## src/rtl/io_port_bank.sv

```systemverilog
// Memory-mapped I/O register bank: debounced buttons with sticky press flags and
// a maskable interrupt, synchronised switches, and red/green LED registers.
module io_port_bank #(
    parameter int DATA_W         = 16,
    parameter int N_BTN          = 4,
    parameter int N_SW           = 10,
    parameter int N_LEDR         = 10,
    parameter int N_LEDG         = 8,
    parameter int DEBOUNCE       = 4,
    parameter bit BTN_ACTIVE_LOW = 1'b0
) (
    input  logic              clk,
    input  logic              reset,
    input  logic              we,
    input  logic [2:0]        addr,
    input  logic [DATA_W-1:0] wdata,
    output logic [DATA_W-1:0] rdata,
    input  logic [N_BTN-1:0]  buttons,
    input  logic [N_SW-1:0]   switches,
    output logic [N_LEDR-1:0] led_r,
    output logic [N_LEDG-1:0] led_g,
    output logic              irq
);

    localparam int CNT_W = $clog2(DEBOUNCE + 1);
    localparam logic [CNT_W-1:0] DEB_LAST = CNT_W'(DEBOUNCE - 1);

    localparam logic [2:0] A_BTN   = 3'd0;
    localparam logic [2:0] A_PEND  = 3'd1;
    localparam logic [2:0] A_SW    = 3'd2;
    localparam logic [2:0] A_LEDR  = 3'd3;
    localparam logic [2:0] A_LEDG  = 3'd4;
    localparam logic [2:0] A_IRQEN = 3'd5;

    // Bus protocol: no handshake. A write with we=1 completes at the rising edge;
    // reads are combinational from addr and never stall or side-effect.

    logic [N_BTN-1:0] btn_raw;
    logic [N_BTN-1:0] btn_sync1, btn_sync2;
    logic [N_BTN-1:0] deb, deb_next, rise;
    logic [CNT_W-1:0] cnt [N_BTN];
    logic [CNT_W-1:0] cnt_next [N_BTN];
    logic [N_BTN-1:0] pend, pend_next, irq_en, w1c;
    logic [N_SW-1:0]  sw_sync1, sw_sync2;
    logic             unused_wdata;

    // Inversion happens before the synchroniser so reset value 0 is always "released".
    assign btn_raw = BTN_ACTIVE_LOW ? ~buttons : buttons;

    always_comb begin
        deb_next = deb;
        for (int i = 0; i < N_BTN; i++) begin
            cnt_next[i] = '0;
            if (btn_sync2[i] != deb[i]) begin
                if (cnt[i] == DEB_LAST)
                    deb_next[i] = ~deb[i];
                else
                    cnt_next[i] = cnt[i] + CNT_W'(1);
            end
        end
        rise = deb_next & ~deb;
    end

    // A press landing on the same edge as a W1C survives the clear.
    assign w1c       = (we && addr == A_PEND) ? wdata[N_BTN-1:0] : '0;
    assign pend_next = (pend & ~w1c) | rise;

    always_ff @(posedge clk or posedge reset) begin
        if (reset) begin
            btn_sync1 <= '0;
            btn_sync2 <= '0;
            deb       <= '0;
            pend      <= '0;
            sw_sync1  <= '0;
            sw_sync2  <= '0;
            for (int i = 0; i < N_BTN; i++) cnt[i] <= '0;
        end else begin
            btn_sync1 <= btn_raw;
            btn_sync2 <= btn_sync1;
            deb       <= deb_next;
            pend      <= pend_next;
            sw_sync1  <= switches;
            sw_sync2  <= sw_sync1;
            for (int i = 0; i < N_BTN; i++) cnt[i] <= cnt_next[i];
        end
    end

    always_ff @(posedge clk or posedge reset) begin
        if (reset) begin
            led_r  <= '0;
            led_g  <= '0;
            irq_en <= '0;
        end else if (we) begin
            case (addr)
                A_LEDR:  led_r  <= wdata[N_LEDR-1:0];
                A_LEDG:  led_g  <= wdata[N_LEDG-1:0];
                A_IRQEN: irq_en <= wdata[N_BTN-1:0];
                default: ;
            endcase
        end
    end

    always_comb begin
        rdata = '0;
        case (addr)
            A_BTN:   rdata[N_BTN-1:0]  = deb;
            A_PEND:  rdata[N_BTN-1:0]  = pend;
            A_SW:    rdata[N_SW-1:0]   = sw_sync2;
            A_LEDR:  rdata[N_LEDR-1:0] = led_r;
            A_LEDG:  rdata[N_LEDG-1:0] = led_g;
            A_IRQEN: rdata[N_BTN-1:0]  = irq_en;
            default: ;
        endcase
    end

    assign irq = |(pend & irq_en);

    // Upper write-data bits beyond each field width are intentionally dropped.
    assign unused_wdata = &{1'b0, wdata};

endmodule

```

## config.mk

```make
export PLATFORM = asap7
export DESIGN_NAME = io_port_bank
export DESIGN_NICKNAME = d
export VERILOG_FILES = /design/src/rtl/io_port_bank.sv
export SDC_FILE = /design/constraint.sdc
export NUM_CORES = 1
export LEC_CHECK = 0
export BUFFER_PORTS_ARGS = -buffer_cell BUFx2_ASAP7_75t_R
export CAP_MARGIN = 40
export CORE_ASPECT_RATIO = 0.8
export CORE_UTILIZATION = 55
export CORNER = TC
export CTS_CLUSTER_SIZE = 28
export DETAILED_ROUTE_END_ITERATION = 8
export PLACE_DENSITY = 0.81
export SYNTH_ARGS = -nofsm -noshare
export SYNTH_HDL_FRONTEND = slang
export SYNTH_SLANG_ARGS = --single-unit
```

## constraint.sdc

```tcl
# times in ps, capacitances in fF
create_clock -name clk -period 340 [get_ports clk]
set_input_delay 51 -clock clk [delete_from_list [all_inputs] [get_ports clk]]
set_output_delay 51 -clock clk [all_outputs]
set_load 2 [all_outputs]
```

**After elaboration in Yosys (flattened, before gate mapping)**

Index checks and enable logic that the tools add are counted.

- Eq/ne operators: 13
- Bitwise gates (word level): 10
- Add/sub/neg operators: 4
- Reductions and logical operators: 6
- Mux-type cells: 20

Operators by type and width:

| operator | number |
|---|---|
| two-way mux 3 bit | 8 |
| case mux 4 bit (6 select lines) | 1 |
| == test 3 x 2 -> 1 bit (second input constant) | 6 |
| adder 3 x 1 -> 3 bit (second input constant) | 4 |
| bitwise AND 4 bit | 3 |
| case mux 4 bit (3 select lines) | 1 |
| two-way mux 1 bit | 8 |
| NOT 4 bit | 2 |
| == test 3 bit (second input constant) | 2 |
| AND reduction 2 bit | 3 |
| two-way mux 4 bit | 1 |
| inequality test 1 bit | 4 |
| NOT 1 bit | 4 |
| OR 4 bit | 1 |
| case mux 2 bit (2 select lines) | 1 |
| OR reduction 4 bit | 1 |
| == test 3 x 1 -> 1 bit (second input constant) | 1 |
| logical NOT 3 bit | 1 |
| logical AND 1 bit | 1 |

- Bits of input ports: 36
- Logic and storage cells: 66
- Register bits: 70

**Longest topological paths before layout**

Gate-level depths: netlist of the first run.

- Depth in word-level cells: 6
- Mapped depth: 7

**Worst setup path before layout of the first run**

Ideal clock, no wire load.

- Path kind: input -> output
- From: input addr[2]
- To: output rdata[3]
- Path buffers: 2
- Data arrival time: 183.3 ps
- Setup slack: 105.7 ps
- Stages: 5
- Data required time: 289.0 ps
- Path through: BUFx6f > BUFx4f > OR4x1 > OA211x2 > NAND2x2

- Word-level cells in the longest chain between the ends: 2
- Elaborated cells on any way between the ends: 7
- Classes of those cells: eq/ne: 5; mux: 1; reduce/logical: 1

RTL lines:

| element | RTL line | RTL |
|---|---|---|
| from (decl) | 15 | `input logic [2:0] addr,` |
| == test 3 bit, or another cell as far along | 105 | `case (addr)` |
| case mux 4 bit (6 select lines) (*) | 105 |  |
| to (decl) | 17 | `output logic [DATA_W-1:0] rdata,` |

Every way passes the cells marked *; elsewhere a longest branch is shown, timed or not.

**Worst setup path after layout of the first run**

- From: register deb[2]
- To: output rdata[2]

- Word-level cells in the longest chain between the ends: 1

RTL lines:

| element | RTL line | RTL |
|---|---|---|
| from (decl) | 40 | `logic [N_BTN-1:0] deb, deb_next, rise;` |
| from (signal assigned) | 80 | `deb <= deb_next;` |
| case mux 4 bit (6 select lines) | 105 |  |

Every way passes these cells.

==> impl_metrics.toml, run 1 <==
[clocking]
clock_sink_count = 70
clk_latency_ps = 65
cts-resized-gates = 0
postCtsHoldBufs = 28
cts_made_buffers = 9
clock_slew_seen_by_the_registers_of_the_worst_setup_and_hold_paths_ps = 35
cts_tree = "done"
number_of_h_tree_levels = 3
cts_root_buf = "BUFx2"
ctsLongestPathBuffers = 2
postCtsSetupRepairBufs = 0

[cells_and_area]
fraction_of_final_layout_cells_sized_beyond_drive_strength_1 = 0.402
area_growth_pct = 25.9
antenna_cells = 0
final_nets = 481
n_fill_cell = 403
final_cell_area_sq_um = 57.5

[floorplan]
core_area_sq_um = 79.5
fp.dieArea_sq_um = 124
die_y_um = 10.2
floorplan.die.width_um = 12.2
io_pins = 71
starting_density = 0.575
floorplan_row_count = 29

[timing]
number_of_max_slew_violations_in_the_final_report = 0
final-setup-viol-count = 0
final_worst_path_period_share = 0.911
finClkSkew_ps = 5.82
rsz0062_at_grt = "no"
fmax_ghz = 3.23
max_slew.worst_pin.slew_ps = 168
finalSetupTns_ps = 0
hold_viol = 1
maxSlewHeadroom = 0.474
finalHoldWorstSlack_ps = -0.390
post-route-min-period_ps = 310

[detailed_routing]
wire_per_inst_um = 1.53
drt_pass1_iterations = 3
drcViolationCount = 0
antenna_violating_nets_post_route = 0
via_count = 3030
drt_iter0_markers = 52
route.detailed.vias_per_inst = 5.96
routed_wl_um = 775

[status]
outcome = "finished, violations left"
failing_checks = "negative hold slack"

[yosys]
yosys.area.top_type = "DFFASRHQNx1"
synth-seq-area-share = 0.581
synth-compound-area-share = 0.155
synth.yosys.warnings = 1
post_synth_instance_area_sq_um = 45.7
synth_area_per_cell_sq_um = 0.162
ys_top_cells_by_area = "DFFASRHQNx1, NAND2x1, OA21x2, INVx1, XOR2x2"
synth_simple_gate_area_share = 0.149
synth_comb_area_leader = "compound AO/OA/AOI/OAI gates"
adder_cell_fraction_of_synth_area = 0
yosys.area_share.xor_xnor = 0.0281
netlist_instances = 282
distinct_cell_type_count_of_the_synthesized_netlist = 28
synth_seq_cells = 70
post-synth-top-area-fraction = 0.581

[pwr]
power.density_cell_area_mw_per_mm2 = 12100
finalPower_w = 0.000694
irDropWorstVdd_mv = 3.67
cellLeakagePower_nw = 35.6

[place]
place_hpwl_um = 561
gp_congestion = 0.565
post_dp_cell_area_sq_um = 53.3
io_buffer_count = 58

[critical_path]
timing_worst_setup_path_type = "flip-flop to output pin"
required_time_of_the_critical_path_ps = 289
crit_arrival_ps = 259
worstSetupEndpointType = "output pin"
crit_path_max_fanout = 4
crit_path_start_kind = "flip-flop"

[worst_hold_path]
hold_class = "input port to asynchronous set/reset pin"

[global_route]
grt.overflow.total = 0
groute.usage.overall = 0.0820
first_global_vias = 2820
grt_pass1_wl_um = 1270
grt_start_max_net_pins = 71

[run]
cap_violations = 0
==> synthesized netlist by cell type <==
library cell  number
OA21x2            27
OR2x2              2
OA22x2             6
OA211x2            9
INVx3              1
BUFx2             10
AND4x1             1
AO32x1             1
TIELOx1            1
OR3x2              1
BUFx6f             5
DFFASRHQNx1       70
OAI22x1            5
BUFx12f            1
NAND2x1           38
OA33x2             1
AND3x1             1
INVx1             45
TIEHIx1            1
AO21x1             8
NAND2x2            2
OR3x1             13
NOR2x1             4
OR4x1              2
BUFx4f             1
OAI21x1            6
AND2x2            12
XOR2x2             8
==> registers in the layout, summed over array words and instances (netlist names) <==
name       count
sw_sync1      10
btn_sync1      4
cnt           12
sw_sync2      10
deb            4
btn_sync2      4
led_g          8
irq_en         4
pend           4
led_r         10
==> area by class of cell <==
type                       instances  area [sq um]  share of cell area
sequential                        70          26.5               0.461
multi-input combinational        147          15.2               0.264
timing repair buffer              95          7.03               0.122
tie                               76          3.32              0.0578
inverter                          46          2.06              0.0357
tap                               58          1.69              0.0294
clock buffer                      13          1.44              0.0251
clock inverter                     3         0.262             0.00456
==> placed cells by master (no fill, tap or decap), types with 2 or more instances in the layout <==
cell type	n
AND2x2	12
AO21x1	8
BUFx10	3
BUFx2	101
BUFx3	2
DFFASRHQNx1	70
INVx1	44
INVx3	2
NAND2x1	38
NAND2x2	2
NOR2x1	4
OA211x2	9
OA21x2	27
OA22x2	6
OAI21x1	6
OAI22x1	5
OR2x2	2
OR3x1	13
OR4x1	2
TIEHIx1	70
TIELOx1	6
XOR2x2	8
==> cells by family (layout without fill, tap and decap cells) <==
family                 after synthesis  after routing
AND/OR/NAND/NOR                     76             76
flip-flops                          70             70
AO/OA/AOI/OAI                       63             63
buffers and inverters               63            157
XOR/XNOR                             8              8
other                                2             76
==> final timing paths <==
check	from	end	slack [ps]	depth (start not counted)
max in group asynchronous	reset	led_g[6]	272	3
worst min-delay path	reset	led_r[9]	-0.4	3
worst max register to register	cnt[9]	deb[0]	163	3
worst min register to register	sw_sync1[7]	sw_sync2[7]	41	1
worst max-delay path	deb[2]	rdata[2]	30	5
min in group clk	wdata[1]	led_g[1]	8	2
==> where the power goes <==
group	switching (W)	internal [W]	total (W)
combinational	0.0000921	0.000125	0.000217
clock	0.0000869	0.0000774	0.000164
sequential	0.0000447	0.000268	0.000313
==> through the flow <==
| stage | instances | util | hold slack (ps) | setup slack [ps] |
|---|---|---|---|---|
| global placement | 458 | 0.671 | 46.7 | 34.2 |
| finish | 508 | 0.724 | -0.390 | 30.2 |
| floorplan | 356 | - | 40.6 | 106 |
| detailed placement | 458 | 0.671 | 46.9 | 33.5 |
| global route | 508 | 0.724 | 1.34 | 18.7 |
| CTS | 502 | 0.718 | 0.220 | 28.3 |
==> worst max-delay path, stage by stage (launching register included) <==
cell and delay, ps:
DFFASRHQNx1 81, OR3x1 36, OA21x2 18, AND3x1 19
OAI22x1 14, BUFx2 26
==> per-layer routing <==
metal,vias up,wire [um],GRT usage
M7,-,0,0
M6,0,0,0
M5,0,44,0.0352
M4,43,89,0.0407
M3,197,375,0.160
M2,1647,266,0.170
M1,1143,-,-
No activity file was read; power rests on OpenSTA's default activity.
==> run 2, diff against run 1 <==
--- a/config.mk
+++ b/config.mk
@@ -8,11 +8,11 @@
 export BUFFER_PORTS_ARGS = -buffer_cell BUFx2_ASAP7_75t_R
 export CAP_MARGIN = 40
 export CORE_ASPECT_RATIO = 0.8
-export CORE_UTILIZATION = 55
+export CORE_UTILIZATION = 60
 export CORNER = TC
 export CTS_CLUSTER_SIZE = 28
 export DETAILED_ROUTE_END_ITERATION = 8
-export PLACE_DENSITY = 0.81
+export PLACE_DENSITY = 0.87
 export SYNTH_ARGS = -nofsm -noshare
 export SYNTH_HDL_FRONTEND = slang
 export SYNTH_SLANG_ARGS = --single-unit
==> constraint.sdc (replaced) <==
# times in ps, capacitances in fF
create_clock -name clk -period 340 [get_ports clk]
set_input_delay 68 -clock clk [delete_from_list [all_inputs] [get_ports clk]]
set_output_delay 68 -clock clk [all_outputs]
set_load 2 [all_outputs]
==> impl_metrics.toml, run 2 (synthesis results as in run 1) <==
[status]
outcome = "finished clean"

[clocking]
cts_tree = "done"
cts-resized-gates = 0
number_of_h_tree_levels = 3
cts_root_buf = "BUFx2"
clock_slew_seen_by_the_registers_of_the_worst_setup_and_hold_paths_ps = 36
cts_made_buffers = 9
clock_sink_count = 70
ctsLongestPathBuffers = 2
clk_latency_ps = 65

[detailed_routing]
route.detailed.vias_per_inst = 6.11
drt_iter0_markers = 60
antenna_violating_nets_post_route = 0
drt_pass1_iterations = 4
wire_per_inst_um = 1.57
drcViolationCount = 0
via_count = 2990
routed_wl_um = 768

[timing]
number_of_max_slew_violations_in_the_final_report = 0
rsz0062_at_grt = "no"
finClkSkew_ps = 5.67
final-setup-viol-count = 0
final_worst_path_period_share = 0.962
max_slew.worst_pin.slew_ps = 169
fmax_ghz = 3.06
maxSlewHeadroom = 0.473
post-route-min-period_ps = 327
hold_viol = 0
finalSetupTns_ps = 0

[cells_and_area]
final_common_cell = "BUFx2"
layout.cells.most_common_list = "BUFx2, DFFASRHQNx1, TIEHIx1"
largest_register_ffs = 12
final_cell_count_no_fill = 489
area_growth_pct = 23.1
antenna_cells = 0
fraction_of_final_layout_cells_sized_beyond_drive_strength_1 = 0.379
largest-register = "cnt"
final_nets = 465

[critical_path]
timing_worst_setup_path_type = "flip-flop to output pin"
timing.rr.end = "pend[1]"
crit-reg2reg-launch = "cnt[6]"
r2r.worst_path.cells = 3
r2r_slack_ps = 158
critPathLaunch = "deb[2]"
required_time_of_the_critical_path_ps = 272
worstSetupEndpointType = "output pin"
crit_path_max_fanout = 4
crit_path_start_kind = "flip-flop"
crit_arrival_ps = 259
endpoint = "rdata[2]"

[floorplan]
die_y_um = 9.80
io_pins = 71
starting_density = 0.622
floorplan_row_count = 28
fp.dieArea_sq_um = 115
floorplan.die.width_um = 11.8
core_area_sq_um = 73.5

[global_route]
first_global_vias = 2796
grt_pass1_wl_um = 1250
groute.usage.overall = 0.0849
grt_start_max_net_pins = 71
grt.overflow.total = 0

[place]
placed_cells_incl_taps = 460
gp_congestion = 0.568
io_buffer_count = 58
place_hpwl_um = 589

[pwr]
irDropWorstVdd_mv = 3.75
cellLeakagePower_nw = 34.8
power.density_cell_area_mw_per_mm2 = 12000

[run]
cap_violations = 0

[worst_hold_path]
hold_class = "input port to flip-flop"
[run 2: stage by stage]
stage                     cell area [sq um]  hold WS [ps]  setup WS, ps  power (W)   util
after floorplan                        48.9          46.6          71.7   0.000489      -
after global routing                   56.2          7.96          2.38   0.000694  0.765
after CTS                              56.2          13.0          12.6   0.000673  0.765
after global placement                 53.8          46.7          35.7   0.000527  0.732
after detailed placement               53.8          47.2          34.8   0.000533  0.732
final                                  56.2          13.5          13.0   0.000673  0.765
[run 2: where the power goes]
group / leakage (nW) / switching, W / internal (W)
clock: 1.64 / 0.0000874 / 0.0000569
combinational: 20.5 / 0.0000913 / 0.000123
sequential: 12.6 / 0.0000454 / 0.000268
total: 34.8 / 0.000224 / 0.000448
[run 2: worst max-delay path: stages, from the launching register on]
cell	delay, ps
DFFASRHQNx1	82
OR3x1	36
OA21x2	18
AND3x1	18
OAI22x1	14
BUFx2	26
[run 2: layer usage]
metal | up-vias | routed length, um | global-route usage
M2 | 1617 | 247 | 0.184
M4 | 45 | 99 | 0.0362
M7 | - | 0 | 0
M6 | 0 | 0 | 0
M5 | 0 | 33 | 0.0302
M3 | 218 | 388 | 0.168
M1 | 1110 | - | -
[run 2: timing repair]
item	in CTS	in global routing
hold buffers	14	0
setup buffers	0	0
hold endpoints to repair	14	0
[run 2: layout make-up]
class                      instances  area, sq um
clock buffer                      11         1.06
clock inverter                     4        0.350
fill                             374         17.2
inverter                          46         2.06
multi-input combinational        147         15.2
sequential                        70         26.5
tap                               56         1.63
tie                               76         3.32
timing repair buffer              79         6.09
[run 2: how the worst min path moves through the flow]
stage	slack, ps	from	cells past startpoint	to
floorplan	47	btn_sync1[0]	1	btn_sync2[0]
global placement	47	sw_sync1[9]	1	sw_sync2[9]
detailed placement	47	btn_sync1[1]	1	btn_sync2[1]
CTS	13	switches[8]	2	sw_sync1[8]
global route	8	switches[0]	2	sw_sync1[0]
finish	13	switches[1]	2	sw_sync1[1]
